This run uses the IHP SG13G2 PDK with a modified .lib file. The gates' delay, capacitance and power values were changed, so the results differ from those of the original IHP SG13G2. The other PDK files (.lef, .gds, wire RC) are unchanged.

<file path="src/rtl/exception_controller_if.sv">
// Pipeline <-> exception controller signal bundle: detect-stage flags in,
// redirect/squash controls and captured exception state out.
interface exception_controller_if;
    logic        exc_req;
    logic        addr_err;
    logic        div0;
    logic        ovf;
    logic [31:0] alu_out;
    logic [31:0] pc_in;
    logic        eret;
    logic        flush;
    logic        stall;
    logic        pc_sel;
    logic [31:0] pc_target;
    logic [31:0] epc;
    logic [3:0]  cause;
    logic [31:0] badvaddr;
    logic        in_handler;
    logic        double_fault;
    logic [7:0]  exc_count;

    modport master (
        output exc_req, addr_err, div0, ovf, alu_out, pc_in, eret,
        input  flush, stall, pc_sel, pc_target, epc, cause, badvaddr,
               in_handler, double_fault, exc_count
    );

    modport slave (
        input  exc_req, addr_err, div0, ovf, alu_out, pc_in, eret,
        output flush, stall, pc_sel, pc_target, epc, cause, badvaddr,
               in_handler, double_fault, exc_count
    );
endinterface

</file>
<file path="src/rtl/exception_controller.sv">
// Exception sequencer: captures EPC/cause/badvaddr, squashes the pipeline,
// vectors to the handler and returns to EPC+4 on eret.
module exception_controller #(
    parameter logic [31:0] HANDLER_VEC  = 32'h0000_0180,
    parameter int          FLUSH_CYCLES = 2
) (
    input logic                    clk,
    input logic                    rst,
    exception_controller_if.slave  bus
);
    typedef enum logic [2:0] {IDLE, FLUSH, VECTOR, HANDLER, RETURN} state_t;

    localparam logic [2:0] FLUSH_LAST = 3'(FLUSH_CYCLES);

    state_t      state;
    logic [2:0]  flush_cnt;
    logic        flush_r;
    logic        stall_r;
    logic        pc_sel_r;
    logic [31:0] pc_target_r;
    logic [31:0] epc_r;
    logic [3:0]  cause_r;
    logic [31:0] badvaddr_r;
    logic        in_handler_r;
    logic        double_fault_r;
    logic [7:0]  exc_count_r;

    // Address error outranks divide-by-zero, which outranks overflow.
    function automatic logic [3:0] cause_code(input logic ae, input logic d0, input logic ov);
        if (ae)      return 4'h4;
        else if (d0) return 4'h9;
        else if (ov) return 4'hC;
        else         return 4'hF;
    endfunction

    function automatic logic [7:0] sat_inc(input logic [7:0] v);
        return (v == 8'hFF) ? 8'hFF : v + 8'd1;
    endfunction

    always_ff @(posedge clk) begin
        if (rst) begin
            state          <= IDLE;
            flush_cnt      <= 3'd0;
            flush_r        <= 1'b0;
            stall_r        <= 1'b0;
            pc_sel_r       <= 1'b0;
            pc_target_r    <= 32'd0;
            epc_r          <= 32'd0;
            cause_r        <= 4'd0;
            badvaddr_r     <= 32'd0;
            in_handler_r   <= 1'b0;
            double_fault_r <= 1'b0;
            exc_count_r    <= 8'd0;
        end else begin
            unique case (state)
                IDLE: begin
                    if (bus.exc_req) begin
                        state       <= FLUSH;
                        flush_cnt   <= 3'd1;
                        flush_r     <= 1'b1;
                        stall_r     <= 1'b1;
                        epc_r       <= bus.pc_in;
                        cause_r     <= cause_code(bus.addr_err, bus.div0, bus.ovf);
                        badvaddr_r  <= bus.addr_err ? bus.alu_out : 32'd0;
                        exc_count_r <= sat_inc(exc_count_r);
                    end
                end
                FLUSH: begin
                    if (flush_cnt == FLUSH_LAST) begin
                        state       <= VECTOR;
                        flush_cnt   <= 3'd0;
                        flush_r     <= 1'b0;
                        pc_sel_r    <= 1'b1;
                        pc_target_r <= HANDLER_VEC;
                    end else begin
                        flush_cnt <= flush_cnt + 3'd1;
                    end
                end
                VECTOR: begin
                    state        <= HANDLER;
                    stall_r      <= 1'b0;
                    pc_sel_r     <= 1'b0;
                    pc_target_r  <= 32'd0;
                    in_handler_r <= 1'b1;
                end
                HANDLER: begin
                    // A nested exception is only recorded; the captured state stays intact.
                    if (bus.exc_req) double_fault_r <= 1'b1;
                    if (bus.eret) begin
                        state        <= RETURN;
                        in_handler_r <= 1'b0;
                        pc_sel_r     <= 1'b1;
                        pc_target_r  <= epc_r + 32'd4;
                        flush_r      <= 1'b1;
                    end
                end
                RETURN: begin
                    state       <= IDLE;
                    pc_sel_r    <= 1'b0;
                    pc_target_r <= 32'd0;
                    flush_r     <= 1'b0;
                end
                default: begin
                    state       <= IDLE;
                    flush_cnt   <= 3'd0;
                    flush_r     <= 1'b0;
                    stall_r     <= 1'b0;
                    pc_sel_r    <= 1'b0;
                    pc_target_r <= 32'd0;
                    in_handler_r <= 1'b0;
                end
            endcase
        end
    end

    assign bus.flush        = flush_r;
    assign bus.stall        = stall_r;
    assign bus.pc_sel       = pc_sel_r;
    assign bus.pc_target    = pc_target_r;
    assign bus.epc          = epc_r;
    assign bus.cause        = cause_r;
    assign bus.badvaddr     = badvaddr_r;
    assign bus.in_handler   = in_handler_r;
    assign bus.double_fault = double_fault_r;
    assign bus.exc_count    = exc_count_r;
endmodule

</file>
<file path="src/flat_wrapper.sv">
// flat-port wrapper written by rule: the top's interface ports become plain ports
module exception_controller_flat 
#(
    parameter logic [31:0] HANDLER_VEC  = 32'h0000_0180,
    parameter int          FLUSH_CYCLES = 2
)
  (clk, rst, bus_exc_req, bus_addr_err, bus_div0, bus_ovf, bus_alu_out, bus_pc_in, bus_eret, bus_flush, bus_stall, bus_pc_sel, bus_pc_target, bus_epc, bus_cause, bus_badvaddr, bus_in_handler, bus_double_fault, bus_exc_count);
  exception_controller_if bus_i ();
  input logic clk;
  input logic rst;
  input wire logic [$bits(bus_i.exc_req)-1:0] bus_exc_req;
  input wire logic [$bits(bus_i.addr_err)-1:0] bus_addr_err;
  input wire logic [$bits(bus_i.div0)-1:0] bus_div0;
  input wire logic [$bits(bus_i.ovf)-1:0] bus_ovf;
  input wire logic [$bits(bus_i.alu_out)-1:0] bus_alu_out;
  input wire logic [$bits(bus_i.pc_in)-1:0] bus_pc_in;
  input wire logic [$bits(bus_i.eret)-1:0] bus_eret;
  output wire logic [$bits(bus_i.flush)-1:0] bus_flush;
  output wire logic [$bits(bus_i.stall)-1:0] bus_stall;
  output wire logic [$bits(bus_i.pc_sel)-1:0] bus_pc_sel;
  output wire logic [$bits(bus_i.pc_target)-1:0] bus_pc_target;
  output wire logic [$bits(bus_i.epc)-1:0] bus_epc;
  output wire logic [$bits(bus_i.cause)-1:0] bus_cause;
  output wire logic [$bits(bus_i.badvaddr)-1:0] bus_badvaddr;
  output wire logic [$bits(bus_i.in_handler)-1:0] bus_in_handler;
  output wire logic [$bits(bus_i.double_fault)-1:0] bus_double_fault;
  output wire logic [$bits(bus_i.exc_count)-1:0] bus_exc_count;
  assign bus_i.exc_req = bus_exc_req;
  assign bus_i.addr_err = bus_addr_err;
  assign bus_i.div0 = bus_div0;
  assign bus_i.ovf = bus_ovf;
  assign bus_i.alu_out = bus_alu_out;
  assign bus_i.pc_in = bus_pc_in;
  assign bus_i.eret = bus_eret;
  assign bus_flush = bus_i.flush;
  assign bus_stall = bus_i.stall;
  assign bus_pc_sel = bus_i.pc_sel;
  assign bus_pc_target = bus_i.pc_target;
  assign bus_epc = bus_i.epc;
  assign bus_cause = bus_i.cause;
  assign bus_badvaddr = bus_i.badvaddr;
  assign bus_in_handler = bus_i.in_handler;
  assign bus_double_fault = bus_i.double_fault;
  assign bus_exc_count = bus_i.exc_count;
  exception_controller #(.HANDLER_VEC(HANDLER_VEC), .FLUSH_CYCLES(FLUSH_CYCLES)) u_core (.clk(clk), .rst(rst), .bus(bus_i));
endmodule
</file>
<file path="config.mk">
export PLATFORM = ihp-sg13g2
export DESIGN_NAME = exception_controller_flat
export DESIGN_NICKNAME = d
export VERILOG_FILES = /design/src/rtl/exception_controller_if.sv /design/src/rtl/exception_controller.sv /design/src/flat_wrapper.sv
export SDC_FILE = /design/constraint.sdc
export NUM_CORES = 1
export LEC_CHECK = 0
export BUFFER_PORTS_ARGS = -buffer_cell sg13g2_buf_4
export CORE_AREA = 18 18 185 188
export CTS_CLUSTER_SIZE = 5
export DETAILED_ROUTE_END_ITERATION = 8
export DIE_AREA = 0 0 203 206
export HOLD_SLACK_MARGIN = 0.06
export LIB_FILES = /design/modified/sg13g2_stdcell_typ_1p20V_25C.lib
export PLACE_DENSITY = 0.71
export SETUP_SLACK_MARGIN = 0.02
export SLEW_MARGIN = 20
export SYNTH_ARGS = -nofsm -noshare
export SYNTH_HDL_FRONTEND = slang
export SYNTH_SLANG_ARGS = --single-unit
</file>
<file path="constraint.sdc">
create_clock -name clk -period 2.23 [get_ports clk]
set_clock_uncertainty 0.15 [all_clocks]
set_input_delay 0.5575 -clock clk [delete_from_list [all_inputs] [get_ports clk]]
set_output_delay 0.5575 -clock clk [all_outputs]
set_load 0.02 [all_outputs]
</file>
<file path="ihp-sg13g2_excerpts/config.mk">
# From ihp-sg13g2/config.mk (excerpt)
# A value set with ?= is a default, which the design's own settings replace.
export DONT_USE_CELLS += \
sg13g2_lgcp_1 \
sg13g2_sighold \
sg13g2_slgcp_1 \
sg13g2_dfrbp_2
export IO_PLACER_V ?= Metal2
export IO_PLACER_H ?= Metal3
export MIN_ROUTING_LAYER    ?= Metal2
export MAX_ROUTING_LAYER    ?= Metal5
</file>
<file path="ihp-sg13g2_excerpts/tech.lef">
# From ihp-sg13g2/lef/sg13g2_tech.lef (excerpt)
LAYER Metal1
  TYPE ROUTING ;
  DIRECTION HORIZONTAL ;
  PITCH 0.42 ;
  WIDTH 0.16 ;
END Metal1
LAYER Metal2
  TYPE ROUTING ;
  DIRECTION VERTICAL ;
  PITCH 0.48 ;
  WIDTH 0.20 ;
END Metal2
LAYER Metal3
  TYPE ROUTING ;
  DIRECTION HORIZONTAL ;
  PITCH 0.42 ;
  WIDTH 0.20 ;
END Metal3
LAYER Metal4
  TYPE ROUTING ;
  DIRECTION VERTICAL ;
  PITCH 0.48 ;
  WIDTH 0.20 ;
END Metal4
LAYER Metal5
  TYPE ROUTING ;
  DIRECTION HORIZONTAL ;
  PITCH 0.42 ;
  WIDTH 0.20 ;
END Metal5
# From ihp-sg13g2/lef/sg13g2_stdcell.lef (excerpt)
SITE CoreSite
  CLASS CORE ;
  SIZE 0.48 BY 3.78 ;
END CoreSite
</file>
<file path="ihp-sg13g2_excerpts/setRC.tcl">
# From ihp-sg13g2/setRC.tcl (excerpt)
# kohm/um and pF/um, for estimates until the routed wires are extracted.
set_layer_rc -layer Metal2 -resistance 2.53519E-03 -capacitance 1.69121E-04
set_layer_rc -layer Metal3 -resistance 1.54329E-03 -capacitance 1.82832E-04
set_layer_rc -layer Metal4 -resistance 6.31424E-04 -capacitance 1.66454E-04
set_layer_rc -layer Metal5 -resistance 6.84051E-04 -capacitance 8.57431E-05
set_wire_rc -signal -resistance 2.07259E-03 -capacitance 1.73072E-04
set_wire_rc -clock -resistance 2.48603E-03 -capacitance 1.44812E-04
</file>
<file path="ihp-sg13g2_excerpts/modified/cells.lib">
/* modified .lib: these are not the original PDK's values */
/* An excerpt, not the whole library; the values are the modified ones that the flow read. Cells:
   for some kinds of gate, the type with the most instances after synthesis of the first run. It
   also covers part of the worst setup path after synthesis of the first run. Delay tables are given
   for some arcs of that path, cut to the rows and columns near its slews and loads. Further tables
   are examples, with their first few index points only. Everything else is left out. */
/* /design/modified/sg13g2_stdcell_typ_1p20V_25C.lib (modified) */
library (sg13g2_stdcell_typ_1p20V_25C) {
  delay_model : table_lookup;
  capacitive_load_unit (1,pf);
  leakage_power_unit : "1pW";
  time_unit : "1ns";
  voltage_unit : "1V";
  nom_voltage : 1.2;
  power_lut_template (POWER_7x7ds1) {
    variable_1 : input_transition_time;
    variable_2 : total_output_net_capacitance;
  }
  lu_table_template (TIMING_DELAY_7x7ds1) {
    variable_1 : input_net_transition;
    variable_2 : total_output_net_capacitance;
  }
  power_lut_template (passive_POWER_7x1ds1) {
    variable_1 : input_transition_time;
  }
  cell (sg13g2_a21oi_1) {
    area : 9.072;
    cell_leakage_power : 73.2653;
    pin (Y) {
      direction : "output";
      function : "!((A1*A2)+B1)";
      timing () {
        related_pin : "A1";
        timing_sense : negative_unate;
        timing_type : combinational;
        cell_rise (TIMING_DELAY_7x7ds1) {
          index_1 ("0.0186, 0.0966");
          index_2 ("0.001, 0.0234");
          values ( \
            "0.0539467, 0.205508", \
            "0.083545, 0.242836" \
          );
        }
      }
      internal_power () {
        related_pin : "B1";
        rise_power (POWER_7x7ds1) {
          index_1 ("0.0186, 0.0966, 0.174");
          index_2 ("0.001, 0.0234");
          values ( \
            "0.0025355, 0.00304138", \
            "0.00246829, 0.00276001", \
            "0.0026424, 0.00267346" \
          );
        }
      }
    }
    pin (A1) {
      direction : "input";
      capacitance : 0.00298378;
      rise_capacitance : 0.00295606;
      fall_capacitance : 0.0030115;
    }
    pin (A2) {
      direction : "input";
      capacitance : 0.003019;
      rise_capacitance : 0.00306486;
      fall_capacitance : 0.00297313;
    }
    pin (B1) {
      direction : "input";
      capacitance : 0.00284951;
      rise_capacitance : 0.00291931;
      fall_capacitance : 0.00277971;
    }
  }
  cell (sg13g2_and2_1) {
    area : 9.072;
    cell_leakage_power : 88.0704;
    pin (X) {
      direction : "output";
      function : "(A*B)";
      timing () {
        related_pin : "A";
        timing_sense : positive_unate;
        timing_type : combinational;
        cell_rise (TIMING_DELAY_7x7ds1) {
          index_1 ("0.0186, 0.0966");
          index_2 ("0.001, 0.0234");
          values ( \
            "0.0755791, 0.153993", \
            "0.112275, 0.191799" \
          );
        }
      }
    }
    pin (A) {
      direction : "input";
      capacitance : 0.00294937;
      rise_capacitance : 0.00295147;
      fall_capacitance : 0.00294726;
    }
    pin (B) {
      direction : "input";
      capacitance : 0.0029419;
      rise_capacitance : 0.00300382;
      fall_capacitance : 0.00287998;
    }
  }
  cell (sg13g2_buf_1) {
    area : 7.2576;
    cell_leakage_power : 78.3251;
    pin (X) {
      direction : "output";
      function : "A";
    }
    pin (A) {
      direction : "input";
      capacitance : 0.00230866;
      rise_capacitance : 0.00233858;
      fall_capacitance : 0.00227873;
    }
  }
  cell (sg13g2_buf_2) {
    area : 9.072;
    pin (X) {
      direction : "output";
      function : "A";
      timing () {
        related_pin : "A";
        timing_sense : positive_unate;
        timing_type : combinational;
        cell_rise (TIMING_DELAY_7x7ds1) {
          index_1 ("0.0186, 0.0966");
          index_2 ("0.001, 0.0468, 0.078");
          values ( \
            "0.0627965, 0.141346, 0.190363", \
            "0.104729, 0.18449, 0.233453" \
          );
        }
      }
    }
    pin (A) {
      direction : "input";
      capacitance : 0.00267165;
      rise_capacitance : 0.00271626;
      fall_capacitance : 0.00262703;
    }
  }
  cell (sg13g2_buf_4) {
    area : 14.5152;
    pin (X) {
      direction : "output";
      function : "A";
      timing () {
        related_pin : "A";
        timing_sense : positive_unate;
        timing_type : combinational;
        cell_rise (TIMING_DELAY_7x7ds1) {
          index_1 ("0.0186, 0.0966");
          index_2 ("0.001, 0.0936");
          values ( \
            "0.0793662, 0.164049", \
            "0.126069, 0.212076" \
          );
        }
      }
    }
    pin (A) {
      direction : "input";
      capacitance : 0.00377619;
      rise_capacitance : 0.00393638;
      fall_capacitance : 0.00361601;
    }
  }
  cell (sg13g2_dfrbpq_1) {
    area : 48.9888;
    cell_leakage_power : 265.468;
    pin (Q) {
      direction : "output";
      function : "IQ";
      timing () {
        related_pin : "CLK";
        timing_sense : non_unate;
        timing_type : rising_edge;
        cell_rise (TIMING_DELAY_7x7ds1) {
          index_1 ("0.0186, 0.0966, 0.174");
          index_2 ("0.001, 0.0234, 0.039");
          values ( \
            "0.164128, 0.232634, 0.278116", \
            "0.203577, 0.272687, 0.318291", \
            "0.23053, 0.299513, 0.345105" \
          );
        }
      }
    }
    pin (CLK) {
      direction : "input";
      capacitance : 0.0034621;
      rise_capacitance : 0.00371169;
      fall_capacitance : 0.00317091;
      internal_power () {
        rise_power (passive_POWER_7x1ds1) {
          index_1 ("0.0186, 0.0966");
          values ( \
            "0.0132562, 0.0127926" \
          );
        }
      }
    }
    pin (D) {
      direction : "input";
      capacitance : 0.00177452;
      rise_capacitance : 0.00176191;
      fall_capacitance : 0.00178715;
    }
    pin (RESET_B) {
      direction : "input";
      capacitance : 0.00635832;
      rise_capacitance : 0.00637074;
      fall_capacitance : 0.00634798;
    }
    ff (IQ,IQN) {
      clear : "RESET_B'";
      clocked_on : "CLK";
      next_state : "D";
    }
  }
  cell (sg13g2_inv_1) {
    area : 5.4432;
    cell_leakage_power : 42.2121;
    pin (Y) {
      direction : "output";
      function : "!(A)";
      timing () {
        related_pin : "A";
        timing_sense : negative_unate;
        timing_type : combinational;
        cell_rise (TIMING_DELAY_7x7ds1) {
          index_1 ("0.0186, 0.0966");
          index_2 ("0.001, 0.0234, 0.039");
          values ( \
            "0.0236494, 0.0976314, 0.147358", \
            "0.0458084, 0.146486, 0.198193" \
          );
        }
      }
    }
    pin (A) {
      direction : "input";
      capacitance : 0.0030395;
      rise_capacitance : 0.00309435;
      fall_capacitance : 0.00298465;
    }
  }
  cell (sg13g2_nand2_1) {
    area : 7.2576;
    cell_leakage_power : 42.2477;
    pin (Y) {
      direction : "output";
      function : "!(A*B)";
      timing () {
        related_pin : "B";
        timing_sense : negative_unate;
        timing_type : combinational;
        cell_fall (TIMING_DELAY_7x7ds1) {
          index_1 ("0.0186, 0.0966");
          index_2 ("0.001, 0.0234");
          values ( \
            "0.0361127, 0.13202", \
            "0.0614852, 0.170012" \
          );
        }
      }
      internal_power () {
        related_pin : "B";
        rise_power (POWER_7x7ds1) {
          index_1 ("0.0186, 0.0966, 0.174");
          index_2 ("0.001, 0.0234");
          values ( \
            "0.00241687, 0.00259967", \
            "0.00222786, 0.00243101", \
            "0.002372, 0.0023546" \
          );
        }
      }
    }
    pin (A) {
      direction : "input";
      capacitance : 0.00328996;
      rise_capacitance : 0.00333751;
      fall_capacitance : 0.00324241;
    }
    pin (B) {
      direction : "input";
      capacitance : 0.00339506;
      rise_capacitance : 0.00352947;
      fall_capacitance : 0.00326063;
    }
  }
  cell (sg13g2_nor2_1) {
    area : 7.2576;
    cell_leakage_power : 70.485;
    pin (Y) {
      direction : "output";
      function : "!(A+B)";
    }
    pin (A) {
      direction : "input";
      capacitance : 0.00386166;
      rise_capacitance : 0.00382547;
      fall_capacitance : 0.00389786;
    }
    pin (B) {
      direction : "input";
      capacitance : 0.00370721;
      rise_capacitance : 0.00380082;
      fall_capacitance : 0.00361358;
    }
  }
  cell (sg13g2_nor2b_2) {
    area : 12.7008;
    pin (Y) {
      direction : "output";
      function : "!(A+!B_N)";
      timing () {
        related_pin : "B_N";
        timing_sense : positive_unate;
        timing_type : combinational;
        cell_rise (TIMING_DELAY_7x7ds1) {
          index_1 ("0.0186, 0.0966, 0.174");
          index_2 ("0.001, 0.0468, 0.078");
          values ( \
            "0.0652026, 0.177605, 0.252137", \
            "0.0967647, 0.209265, 0.284034", \
            "0.117719, 0.230878, 0.305618" \
          );
        }
      }
    }
    pin (A) {
      direction : "input";
      capacitance : 0.007203;
      rise_capacitance : 0.00740153;
      fall_capacitance : 0.00700447;
    }
    pin (B_N) {
      direction : "input";
      capacitance : 0.0034042;
      rise_capacitance : 0.00346078;
      fall_capacitance : 0.00334762;
    }
  }
  cell (sg13g2_o21ai_1) {
    area : 9.072;
    cell_leakage_power : 140.57;
    pin (Y) {
      direction : "output";
      function : "!((A1+A2)*B1)";
      timing () {
        related_pin : "A1";
        timing_sense : negative_unate;
        timing_type : combinational;
        cell_rise (TIMING_DELAY_7x7ds1) {
          index_1 ("0.0186, 0.0966");
          index_2 ("0.001, 0.0234, 0.039");
          values ( \
            "0.0561469, 0.187847, 0.278027", \
            "0.0800926, 0.215067, 0.305484" \
          );
        }
      }
    }
    pin (A1) {
      direction : "input";
      capacitance : 0.00286582;
      rise_capacitance : 0.00294455;
      fall_capacitance : 0.00278708;
    }
    pin (A2) {
      direction : "input";
      capacitance : 0.00283951;
      rise_capacitance : 0.00299841;
      fall_capacitance : 0.00268061;
    }
    pin (B1) {
      direction : "input";
      capacitance : 0.00272819;
      rise_capacitance : 0.00280468;
      fall_capacitance : 0.00265169;
    }
  }
  cell (sg13g2_or2_1) {
    area : 9.072;
    cell_leakage_power : 67.788;
    pin (X) {
      direction : "output";
      function : "(A+B)";
      timing () {
        related_pin : "A";
        timing_sense : positive_unate;
        timing_type : combinational;
        cell_rise (TIMING_DELAY_7x7ds1) {
          index_1 ("0.0186, 0.0966");
          index_2 ("0.001, 0.0234, 0.039");
          values ( \
            "0.0732767, 0.159043, 0.215506", \
            "0.12159, 0.208036, 0.264568" \
          );
        }
      }
    }
    pin (A) {
      direction : "input";
      capacitance : 0.00224656;
      rise_capacitance : 0.00223796;
      fall_capacitance : 0.00225515;
    }
    pin (B) {
      direction : "input";
      capacitance : 0.00209038;
      rise_capacitance : 0.00213755;
      fall_capacitance : 0.0020432;
    }
  }
  cell (sg13g2_tiehi) {
    area : 7.2576;
    cell_leakage_power : 49.3562;
    pin (L_HI) {
      direction : "output";
      function : "1";
    }
  }
  cell (sg13g2_xor2_1) {
    area : 14.5152;
    cell_leakage_power : 179.272;
    pin (X) {
      direction : "output";
      function : "(A^B)";
      timing () {
        related_pin : "A";
        timing_sense : non_unate;
        timing_type : combinational;
        cell_rise (TIMING_DELAY_7x7ds1) {
          index_1 ("0.0186, 0.0966, 0.174");
          index_2 ("0.001, 0.0234, 0.039");
          values ( \
            "0.0452192, 0.146814, 0.216395", \
            "0.0672515, 0.172301, 0.242109", \
            "0.0807345, 0.193755, 0.264148" \
          );
        }
      }
    }
    pin (A) {
      direction : "input";
      capacitance : 0.00597508;
      rise_capacitance : 0.0060462;
      fall_capacitance : 0.00590396;
    }
    pin (B) {
      direction : "input";
      capacitance : 0.00534103;
      rise_capacitance : 0.00542544;
      fall_capacitance : 0.00525663;
    }
  }
}
</file>
The following results are with the modified .lib, not the original.
# ---- After elaboration in Yosys (flattened, before gate mapping)
# Index checks and enable logic that the tools add are counted.
dict set report op_classes {
  n_addsub 3
  eq_ne 9
  muxes 23
  bitwise_logic 5
  n_reduce_logical 12
}
# op n
set ops {}
lappend ops {{32-bit 2-to-1 mux} 3}
lappend ops {{32-bit one-hot mux with 3 select lines} 1}
lappend ops {{32-bit by 3-bit adder with 32-bit output (second input constant)} 1}
lappend ops {{3-bit 2-to-1 mux} 4}
lappend ops {{3-bit one-hot mux with 4 select lines} 1}
lappend ops {{2-bit AND reduction} 5}
lappend ops {{3-bit by 2-bit == test with 1-bit output (second input constant)} 3}
lappend ops {{3-bit one-hot mux with 3 select lines} 1}
lappend ops {{3-bit OR reduction} 3}
lappend ops {{8-bit by 1-bit adder with 8-bit output (second input constant)} 1}
lappend ops {{8-bit == test (second input constant)} 1}
lappend ops {{4-bit 2-to-1 mux} 2}
lappend ops {{8-bit 2-to-1 mux} 1}
lappend ops {{1-bit one-hot mux with 3 select lines} 2}
lappend ops {{3-bit AND reduction} 2}
lappend ops {{1-bit 2-to-1 mux} 5}
lappend ops {{1-bit NOT} 5}
lappend ops {{2-bit inequality test (second input constant)} 2}
lappend ops {{1-bit one-hot mux with 4 select lines} 1}
lappend ops {{4-bit AND reduction} 1}
lappend ops {{3-bit by 1-bit adder with 3-bit output (second input constant)} 1}
lappend ops {{3-bit by 1-bit == test with 1-bit output (second input constant)} 1}
lappend ops {{3-bit == test (second input constant)} 1}
lappend ops {{3-bit zero test} 1}
lappend ops {{other kinds (3)} 3}
dict set report word_totals {
  regBits 119
  in_bits 71
  out_inout_bits 113
  wordCells 64
}

# ---- Logic depth before layout (Yosys ltp)
# Gate-level depths: netlist of the first run.
dict set report depth {
  depth_word 4
  depth_mapped 8
  depth_no_buf 5
}

# ---- Least setup slack after synthesis of the first run
# No wires, ideal clock.
dict set report synth_path {
  path_type {in2reg}
  start {in bus_exc_req}
  end {reg u_core.epc_r[0], in the netlist u_core.bus.epc[0]}
  setup_time_ns 0.137
  arrival_time_ns 1.210
  t_required_ns 1.943
  slack_ns 0.733
  path_stages 7
  n_path_buf 3
  path_cell_list {nor2b_2 > and2_1 > buf_2 > buf_8 > buf_4 > nand2_1 > a21oi_1}
}
dict set report synth_via {
  elab_chain_len 1
}
# item line_no
set synth_rtl {}
lappend synth_rtl {{start, declared} flat_wrapper.sv:11} ;# input wire logic [$bits(bus_i.exc_req)-1:0] bus_exc_req;
lappend synth_rtl {{2-bit AND reduction (no line)} --}
lappend synth_rtl {{end signal, assigned} exception_controller.sv:62} ;# epc_r <= bus.pc_in;
lappend synth_rtl {{end, declared} exception_controller.sv:21} ;# logic [31:0] epc_r;
# No other way between the ends.
# A chain may end at the register's enable or synchronous reset.

# ---- Worst setup path in the final report of the first run
dict set report layout_path {
  start {reg u_core.epc_r[11], in the netlist u_core.bus.epc[11]}
  end {reg u_core.pc_target_r[24], in the netlist u_core.bus.pc_target[24]}
}
dict set report layout_via {
  elab_chain_len 3
}
# item line_no
set layout_rtl {}
lappend layout_rtl {{32-bit by 3-bit adder with 32-bit output} exception_controller.sv:93} ;# pc_target_r <= epc_r + 32'd4;
lappend layout_rtl {{32-bit 2-to-1 mux} exception_controller.sv:89} ;# if (bus.eret) begin
lappend layout_rtl {{32-bit one-hot mux with 3 select lines} exception_controller.sv:55} ;# unique case (state)
lappend layout_rtl {{end signal, assigned} exception_controller.sv:93}
lappend layout_rtl {{end, declared} exception_controller.sv:20} ;# logic [31:0] pc_target_r;
# No other way between the ends. The select of a mux whose other input is x is not followed.

# ---- Use of the excerpt's cells after synthesis of the first run
# lib_cell n total_area_um2
set synth_cell_usage {}
lappend synth_cell_usage {nand2_1 136 987.0}
lappend synth_cell_usage {dfrbpq_1 119 5829.7}
lappend synth_cell_usage {a21oi_1 87 789.3}
lappend synth_cell_usage {o21ai_1 42 381.0}
lappend synth_cell_usage {xor2_1 24 348.4}
lappend synth_cell_usage {buf_1 22 159.7}
lappend synth_cell_usage {nor2_1 22 159.7}
lappend synth_cell_usage {inv_1 13 70.8}
lappend synth_cell_usage {buf_4 10 145.2}
lappend synth_cell_usage {and2_1 10 90.7}
lappend synth_cell_usage {buf_2 8 72.6}
lappend synth_cell_usage {or2_1 4 36.3}
lappend synth_cell_usage {nor2b_2 1 12.7}
lappend synth_cell_usage {tiehi 1 7.3}
lappend synth_cell_usage {{other types (18)} 119 1317.2}
lappend synth_cell_usage {{all cells} 618 10407.4}

# ---- Worst setup path after synthesis of the first run, arc by arc
# No wires, ideal clock.
dict set report synth_launch {
  path_type {in2reg}
  port_arrival_ns 0.5575
}
# lib_cell pins edges input_slew_ns output_load_pF cell_delay_ns
set synth_path_arcs {}
lappend synth_path_arcs {nor2b_2 {B_N -> Y} {rise -> rise} 0.0000 0.0164 0.0955}
lappend synth_path_arcs {and2_1 {A -> X} {rise -> rise} 0.0733 0.0027 0.1074}
lappend synth_path_arcs {buf_2 {A -> X} {rise -> rise} 0.0309 0.0206 0.1031}
lappend synth_path_arcs {buf_8 {A -> X} {rise -> rise} 0.0598 0.0366 0.1007}
lappend synth_path_arcs {buf_4 {A -> X} {rise -> rise} 0.0373 0.0353 0.1220}
lappend synth_path_arcs {nand2_1 {B -> Y} {rise -> fall} 0.0585 0.0030 0.0583}
lappend synth_path_arcs {a21oi_1 {A1 -> Y} {fall -> rise} 0.0350 0.0018 0.0654}
dict set report synth_path_end {
  arrival_time_ns 1.2098
  t_required_ns 1.9431
  slack_ns 0.7332
}

The following results are with the modified .lib, not the original.
==> results_dict.tcl, run 1 <==
set metrics [dict create \
    status "finished, violations left" \
    violations "max-fanout violations" \
    wl_um 23800 \
    drc_errors 0 \
    power_density_nw_per_um2 456 \
    nWellTaps 0 \
    hold_class "register to register" \
    worst_setup_path_start_kind "register" \
    synthTopCellsByArea "dfrbpq_1 (56%), nand2_1 (9.5%), a21oi_1 (7.6%)" \
    yosys_warnings 1 \
    drv_fanout 1 \
    cts_setup_buffers 0 \
    die_x_um 203 \
    viasPerCell 5.23 \
    synth_top_area_cell "dfrbpq_1" \
    crit_arrival_ns 1.79 \
    ys_seq_area_frac 0.560 \
    num-nets-final 1055 \
    die_y_um 206 \
    ioPinCount 184 \
    fin_setup_tns_ns 0 \
    timing.final.crit_period_ns 1.65 \
    die_area_um2 41800 \
    diodes 0 \
    crit_end "u_core.bus.pc_target[24]" \
    root_buffer "buf_8" \
    core_um2 27700 \
    cts_tree "done" \
    reg2reg_to "u_core.bus.pc_target[24]" \
    synthDistinctLibCells 32 \
    cts_sinks 119 \
    end_kind "register" \
    port_buffers 183 \
    grt-ovfl-total 0 \
    dr_total_vias 5181 \
    worst_ep_required_time_ns 2.37 \
    finalHoldViolCount 0 \
    post-route-util 0.560 \
    track_usage 0.0769 \
    clk_latency_ns 0.42 \
    worstPathMaxFanout 8 \
    h-tree-depth 5 \
    path_clk_slew_ns 0.03 \
    synth_cells 618 \
    leakage_uw 0.710 \
    slew_viol_final 0 \
    nFillCells 1503 \
    critical_path_class "register to register" \
    antenna_found_initial 0 \
    min_period_over_period 0.742 \
    fp-row-count 44 \
    timing.hold.ws_ns 0.140 \
    cts_made_buffers 49 \
    critPathLaunch "u_core.bus.epc[11]" \
    fmax_mhz 604 \
    ir_drop_mv 4.61 \
    routedWlPerCell_um 24.0 \
    slew_headroom 0.878 \
    drive_gt1_frac 0.259 \
    grt_max_degree 17 \
    reg2regPathDepth 6 \
    cts_hold_buf 0 \
    max_slew.worst_pin.slew_ns 0.306 \
    grt_pass1_wl_um 36700 \
    r2r_start "u_core.bus.epc[11]" \
    drtIter0Drc 187 \
    finalSetupViolations 0 \
    area_growth_pct 49.1 \
    syn_area_um2 10400 \
    hpwlAfterDp_um 19200 \
    synthFlopType "dfrbpq_1" \
    ant_nets 0 \
    dr.pass1.iters 4 \
    synth_seq_cells 119 \
    rsz0062_at_grt "no" \
    r2r_slack_ns 0.58 \
    grt_pass1_vias 5519 \
    drv_cap 0 \
    synthDominantCellAreaShare 0.560 \
    postSynthAreaPerCell_um2 16.8 \
    initial_utilization 0.376 \
    cts_max_path_buffers 3 \
    cts_resized 0 \
    routabilityCongestion 0.538 \
]
-- kinds of logic (layout without fill, tap and decap cells) --
kind of cell | count (synthesis) | count (layout) | share of synthesized area
xor+xnor | 31 | 31 | 0.0432
flops | 119 | 119 | 0.560
other cells | 1 | 119 | 0.000697
simple gates | 274 | 274 | 0.221
buf+inv | 59 | 314 | 0.0567
compound gates | 134 | 134 | 0.119
-- through the flow --
| stage | setup WS [ns] | area, um2 | instances | power (uW) |
|---|---|---|---|---|
| floorplan | 0.733 | 11300 | 736 | 3880 |
| global placement | 0.413 | 13900 | 933 | 4090 |
| detailed placement | 0.350 | 13900 | 933 | 4090 |
| CTS | 0.567 | 15500 | 991 | 7110 |
| global route | 0.428 | 15500 | 991 | 7270 |
| finish | 0.576 | 15500 | 991 | 7070 |
-- metal layers --
| metal | vias up | track usage | routed length (um) | part of all wire |
|---|---|---|---|---|
| Metal1 | 2813 | - | - | - |
| Metal2 | 2328 | 0.201 | 13500 | 0.57 |
| Metal3 | 40 | 0.117 | 10100 | 0.42 |
| Metal4 | 0 | 0.000756 | 167 | 0.0070 |
| Metal5 | - | 0 | 0 | 0 |
-- registers in the layout (all words and copies together) (netlist names) --
name / flops
u_core.bus.exc_count: 8
u_core.state: 3
u_core.bus.in_handler: 1
u_core.bus.epc: 32
u_core.bus.pc_sel: 1
u_core.bus.flush: 1
u_core.bus.double_fault: 1
u_core.flush_cnt: 3
u_core.bus.stall: 1
u_core.bus.cause: 4
u_core.bus.pc_target: 32
u_core.bus.badvaddr: 32
-- final cells by class --
| cell class | count | area (um2) | share of cell area |
|---|---|---|---|
| inverter | 13 | 70.8 | 0.00456 |
| multi-input combinational | 439 | 3980 | 0.256 |
| sequential | 119 | 5830 | 0.376 |
| clock buffer | 58 | 1630 | 0.105 |
| timing repair buffer | 243 | 3140 | 0.202 |
| tie | 119 | 864 | 0.0556 |
-- cells in the mapped netlist (3+ instances only) --
cell and instances:
nor2b_1 4, nand3_1 46, nor2_2 3, nand4_1 20, and2_1 10, inv_1 13, a21oi_1 87, or2_1 4
buf_8 6, xnor2_1 7, nor2_1 22, buf_4 10, buf_2 8, nand2_1 136, nand2b_1 7, nor4_1 3
buf_1 22, o21ai_1 42, dfrbpq_1 119, xor2_1 24, nor3_1 10
-- worst min path at each step --
stage                                         from                        to  slack [ns]  depth (start not counted)
final                     u_core.bus.pc_target[13]  u_core.bus.pc_target[13]        0.14                          2
after global placement     u_core.bus.pc_target[1]   u_core.bus.pc_target[1]        0.13                          2
after detailed placement   u_core.bus.pc_target[5]   u_core.bus.pc_target[5]        0.14                          2
after floorplan                u_core.flush_cnt[2]       u_core.flush_cnt[2]        0.16                          2
after global routing                           rst   u_core.bus.pc_target[3]        0.14                          2
after CTS                  u_core.bus.pc_target[5]   u_core.bus.pc_target[5]        0.14                          2
-- worst max-delay path: stages (launching register included) --
cell and delay [ns]:
dfrbpq_1 0.27, nand4_1 0.30, nor3_2 0.21, buf_1 0.24
nand4_1 0.18, xor2_1 0.10, o21ai_1 0.08
-- cell usage in the layout (no fill, tap or decap) --
cell | synthesis | routed
or2_1 | 4 | 4
buf_4 | 10 | 195
nor4_1 | 3 | 3
nand4_1 | 20 | 20
buf_16 | 0 | 16
and3_1 | 1 | 1
inv_1 | 13 | 13
nand2b_1 | 7 | 7
nor4_2 | 1 | 1
buf_2 | 8 | 6
dfrbpq_1 | 119 | 119
a21o_1 | 2 | 2
buf_1 | 22 | 50
a21oi_1 | 87 | 87
nor3_1 | 10 | 10
or3_1 | 1 | 1
nand3b_1 | 2 | 2
and4_1 | 2 | 2
nor2b_1 | 4 | 4
nor2b_2 | 1 | 1
nor2_1 | 22 | 22
a221oi_1 | 2 | 2
xor2_1 | 24 | 24
o21ai_1 | 42 | 42
nand3_1 | 46 | 46
xnor2_1 | 7 | 7
and2_1 | 10 | 10
buf_8 | 6 | 34
nor3_2 | 1 | 1
tiehi | 1 | 119
a22oi_1 | 1 | 1
nand2_1 | 136 | 136
nor2_2 | 3 | 3
-- power by group --
group / total, uW / switching [uW] / internal (uW)
sequential: 3630 / 52.5 / 3580
combinational: 425 / 233 / 192
clock: 3010 / 898 / 2110
total: 7070 / 1180 / 5890
No activity file was read; power rests on OpenSTA's default activity.
==> run 2, diff against run 1 <==
--- a/config.mk
+++ b/config.mk
@@ -12,7 +12,7 @@
 export DIE_AREA = 0 0 203 206
 export HOLD_SLACK_MARGIN = 0.06
 export LIB_FILES = /design/modified/sg13g2_stdcell_typ_1p20V_25C.lib
-export PLACE_DENSITY = 0.71
+export PLACE_DENSITY = 0.74
 export SETUP_SLACK_MARGIN = 0.02
 export SLEW_MARGIN = 20
 export SYNTH_ARGS = -nofsm -noshare
==> constraint.sdc (replaced) <==
create_clock -name clk -period 1.5 [get_ports clk]
set_clock_uncertainty 0.15 [all_clocks]
set_input_delay 0.375 -clock clk [delete_from_list [all_inputs] [get_ports clk]]
set_output_delay 0.375 -clock clk [all_outputs]
set_load 0.02 [all_outputs]
The following results are with the modified .lib, not the original.
==> run 2 against run 1 <==
The flow still finishes with violations (max-fanout violations). Register-to-register slack lost 0.50 ns. Worst hold slack got worse by 0.035 ns. Non-clock buffer count grew 101. Critical path depth down 4.
==> results_dict.tcl, run 2 (synthesis results as in run 1) <==
set metrics [dict create \
    status "finished, violations left" \
    violations "max-fanout violations" \
    total_power_uw 10700 \
    most-common-layout-cells "buf_4 (200), nand2_1 (136), tiehi (119)" \
    cts_sinks 119 \
    drive_gt1_frac 0.267 \
    track_usage 0.0870 \
    ant_nets 0 \
    fmax_mhz 703 \
    die_area_um2 41800 \
    dr_total_vias 5746 \
    h-tree-depth 5 \
    routabilityCongestion 0.539 \
    path_clk_slew_ns 0.03 \
    critical_path_class "register to output pin" \
    slew_headroom 0.888 \
    worstPathMaxFanout 5 \
    crit_arrival_ns 0.90 \
    finalInstanceArea_um2 17000 \
    clk_latency_ns 0.42 \
    drc_errors 0 \
    cts_tree "done" \
    rsz0062_at_grt "no" \
    cts_made_buffers 49 \
    drv_cap 0 \
    grt_pass1_vias 6007 \
    fp-row-count 44 \
    finalSetupViolations 0 \
    worst_setup_path_start_kind "register" \
    mostFrequentLayoutCell "buf_4" \
    port_buffers 183 \
    crit_family "buffers and inverters" \
    viasPerCell 5.26 \
    leakage_uw 0.651 \
    max_slew.worst_pin.slew_ns 0.280 \
    core_um2 27700 \
    finalHoldViolCount 0 \
    wl_um 27100 \
    fin_setup_tns_ns 0 \
    critPathSlowestCell "dfrbpq_1" \
    worstPathCellList "buf_2, buf_4" \
    min_period_over_period 0.949 \
    num-nets-final 1156 \
    slew_viol_final 0 \
    hold_class "input pin to register" \
    postPlaceCellArea_um2 14200 \
    power_density_nw_per_um2 629 \
    timing.final.crit_period_ns 1.42 \
    post-route-util 0.615 \
    root_buffer "buf_8" \
    initial_utilization 0.376 \
    area_growth_pct 63.6 \
    ir_drop_mv 6.65 \
    ioPinCount 184 \
    critPathMaxStageDelay_ns 0.20 \
    dr.pass1.iters 4 \
    cts_max_path_buffers 3 \
    diodes 0 \
    die_y_um 206 \
    nFillCells 1408 \
    drtIter0Drc 279 \
    antenna_found_initial 0 \
    routedWlPerCell_um 24.8 \
    grt-ovfl-total 0 \
    nWellTaps 0 \
    end_kind "output pin" \
    grt_max_degree 17 \
    timing.hold.ws_ns 0.105 \
    drv_fanout 1 \
    hpwlAfterDp_um 19900 \
    grt_pass1_wl_um 41400 \
    die_x_um 203 \
    cp_num_buf_inv 2 \
    worst_ep_required_time_ns 0.97 \
]
run 2: area by class of cell:
class | instances | area (um2) | share of cell area
Timing Repair Buffer | 344 | 4640 | 0.272
Tie cell | 119 | 864 | 0.0507
Clock buffer | 58 | 1630 | 0.0960
Sequential cell | 119 | 5840 | 0.343
Inverter | 13 | 70.8 | 0.00416
Multi-Input combinational cell | 439 | 3980 | 0.234
run 2: timing repair:
action / CTS / global route
setup buffers: 0 / 2
hold buffers: 69 / 0
pin swaps: 0 / 3
setup endpoints to repair: 9 / 25
hold endpoints to repair: 69 / 0
resized for setup: 7 / 13
run 2: worst paths after layout:
kind,startpoint,cells after the start,slack (ns),to
worst max-delay path,u_core.bus.epc[3],2,0.08,bus_epc[3]
worst min-delay path,rst,4,0.11,u_core.state[0]
worst max register to register,u_core.state[2],6,0.08,u_core.bus.badvaddr[2]
worst min register to register,u_core.bus.pc_target[10],2,0.14,u_core.bus.pc_target[10]
run 2: per-layer routing:
layer	vias to the layer above	track usage	wire length, um
Metal2	2581	0.233	15400
Metal4	0	0.00605	942
Metal5	-	0	0
Metal3	139	0.124	10800
Metal1	3026	-	-
run 2: where the power goes:
group | switching (uW) | internal (uW)
logic | 406 | 402
clock network | 1360 | 3140
registers | 67.8 | 5330
run 2: worst reg2reg max path, stage delays in order (launching register included):
cell	delay, ns
dfrbpq_1	0.26
nor2_2	0.12
and2_2	0.18
buf_8	0.11
buf_2	0.15
nand3_1	0.16
a21oi_1	0.15
run 2: per-stage QoR:
| step | std cells | worst slack (ns) |
|---|---|---|
| global route | 1092 | 0.0202 |
| global placement | 965 | -0.0131 |
| finish | 1092 | 0.0766 |
| CTS | 1090 | 0.0208 |
| detailed placement | 965 | -0.0353 |
| floorplan | 736 | 0.117 |
==> run 3, diff against run 2 <==
--- a/config.mk
+++ b/config.mk
@@ -12,7 +12,7 @@
 export DIE_AREA = 0 0 203 206
 export HOLD_SLACK_MARGIN = 0.06
 export LIB_FILES = /design/modified/sg13g2_stdcell_typ_1p20V_25C.lib
-export PLACE_DENSITY = 0.74
+export PLACE_DENSITY = 0.67
 export SETUP_SLACK_MARGIN = 0.02
 export SLEW_MARGIN = 20
 export SYNTH_ARGS = -nofsm -noshare
The following results are with the modified .lib, not the original.
==> run 3 against run 2 <==
The flow still finishes with violations (max-fanout violations). Utilization increased by 0.47 points. Final cell count increased by 0.37%. Global-route usage decreased by 0.23 points. Cell area increased by 0.77%. Combinational power increased by 2%. Clock-buffer cell count unchanged. Sequential cell count unchanged. Worst hold slack improved by 0.0022 ns. Wire length decreased by 2.5%. Critical path type unchanged. Largest power group unchanged.
==> results_dict.tcl, run 3 (synthesis results as in run 1) <==
set metrics [dict create \
    grt_pass1_vias 6010 \
    worst_ep_required_time_ns 0.97 \
    metal2Wirelength_um 14700 \
    root_buffer "buf_8" \
    grt_pass1_wl_um 40500 \
    power_density_nw_per_um2 624 \
    ioPinCount 184 \
    wl_um 26400 \
    num-nets-final 1160 \
    cts_tree "done" \
    dr_total_vias 5677 \
    antenna_found_initial 0 \
    critical_path_class "register to output pin" \
    die_y_um 206 \
    ant_nets 0 \
    dp_cells 968 \
    metal4_length_um 546 \
    end_kind "output pin" \
    stdcell_count 1096 \
    regArea_um2 5830 \
    hold_class "input pin to register" \
    area_growth_pct 64.9 \
    viasPerCell 5.18 \
    cts_sinks 119 \
    finalHoldViolCount 0 \
    fp-row-count 44 \
    worst_setup_path_start_kind "register" \
    max_slew.worst_pin.slew_ns 0.246 \
    crit_arrival_ns 0.89 \
    clockPowerShare 0.420 \
    cts_made_buffers 49 \
    multi_input_comb_area_um2 3990 \
    track_usage 0.0847 \
    slew_viol_final 0 \
    postPlaceCellArea_um2 14300 \
    rsz0062_at_grt "no" \
    timing.final.crit_period_ns 1.42 \
    hpwlAfterDp_um 19800 \
    leakage_uw 0.651 \
    worst_slack_ns 0.0824 \
    min_period_over_period 0.945 \
    dr.pass1.iters 4 \
    slew_headroom 0.902 \
    core_um2 27700 \
    drtIter0Drc 250 \
    p_int_uw 8880 \
    drv_fanout 1 \
    drive_gt1_frac 0.273 \
    total_power_uw 10700 \
    grt_max_degree 17 \
    routedWlPerCell_um 24.1 \
    worstPathMaxFanout 4 \
    status "finished, violations left" \
    dpl_worst_slack_ns -0.0958 \
    drv_cap 0 \
    most-common-layout-cells "buf_4 (200), nand2_1 (136), tiehi (119)" \
    mostFrequentLayoutCell "buf_4" \
    diodes 0 \
    clk_latency_ns 0.42 \
    pwr-share-seq 0.503 \
    grt-ovfl-total 0 \
    combPwrFrac 0.077 \
    initial_utilization 0.376 \
    dr_wl_metal3_um 11100 \
    h-tree-depth 5 \
    finalInstanceArea_um2 17200 \
    routabilityCongestion 0.545 \
    switchingPower_uw 1830 \
    finalSetupViolations 0 \
    ir_drop_mv 26.2 \
    violations "max-fanout violations" \
    die_x_um 203 \
    drc_errors 0 \
    nWellTaps 0 \
    path_clk_slew_ns 0.03 \
    post-route-util 0.619 \
    sw_frac_of_total 0.170 \
    fmax_mhz 705 \
    cts_max_path_buffers 3 \
    port_buffers 183 \
    nFillCells 1362 \
    die_area_um2 41800 \
]
==> run 3: power groups by stage <==
stage	clock network, uW	registers, uW	logic (uW)
after CTS	4560	5380	817
after floorplan	0	5480	294
after global placement	0	5420	700
final	4500	5390	825
after detailed placement	0	5430	703
after global routing	4730	5400	893
==> run 3: final timing paths <==
path	startpoint	endpoint	slack (ns)	cells after the start
worst max-delay path	u_core.bus.epc[4]	bus_epc[4]	0.08	2
worst min-delay path	bus_exc_req	u_core.bus.double_fault	0.11	4
worst min register to register	u_core.bus.pc_target[26]	u_core.bus.pc_target[26]	0.14	2
worst max register to register	u_core.state[1]	u_core.bus.badvaddr[7]	0.10	6
==> run 3: final cells by class <==
class,instances,share of cell area
clock buffer,58,0.0953
sequential,119,0.340
tie,119,0.0503
timing repair buffer,348,0.278
inverter,13,0.00412
multi-input combinational,439,0.233
==> run 3: per-layer routing <==
metal | GRT usage | up-vias | part of all wire
Metal5 | 0 | - | 0
Metal4 | 0.00205 | 0 | 0.021
Metal3 | 0.127 | 73 | 0.42
Metal2 | 0.221 | 2586 | 0.56
Metal1 | - | 3018 | -
==> run 3: what timing repair did <==
item                                    in CTS  in global routing
setup buffers                                0                  3
endpoints found under the setup margin       6                 32
pin swaps                                    0                  1
hold buffers                                70                  0
resized for setup                            5                 16
endpoints found under the hold margin       70                  0
==> run 3: critical path, stage by stage, from the launching register on <==
cell	delay, ns
dfrbpq_1	0.20
buf_2	0.13
buf_4	0.14
==> run 3: metrics by stage <==
| stage | TNS [ns] | hold slack [ns] |
|---|---|---|
| after floorplan | 0 | 0.158 |
| after global placement | -0.255 | 0.134 |
| after detailed placement | -1.22 | 0.135 |
| after CTS | 0 | 0.0917 |
| after global routing | 0 | 0.0993 |
| final | 0 | 0.108 |
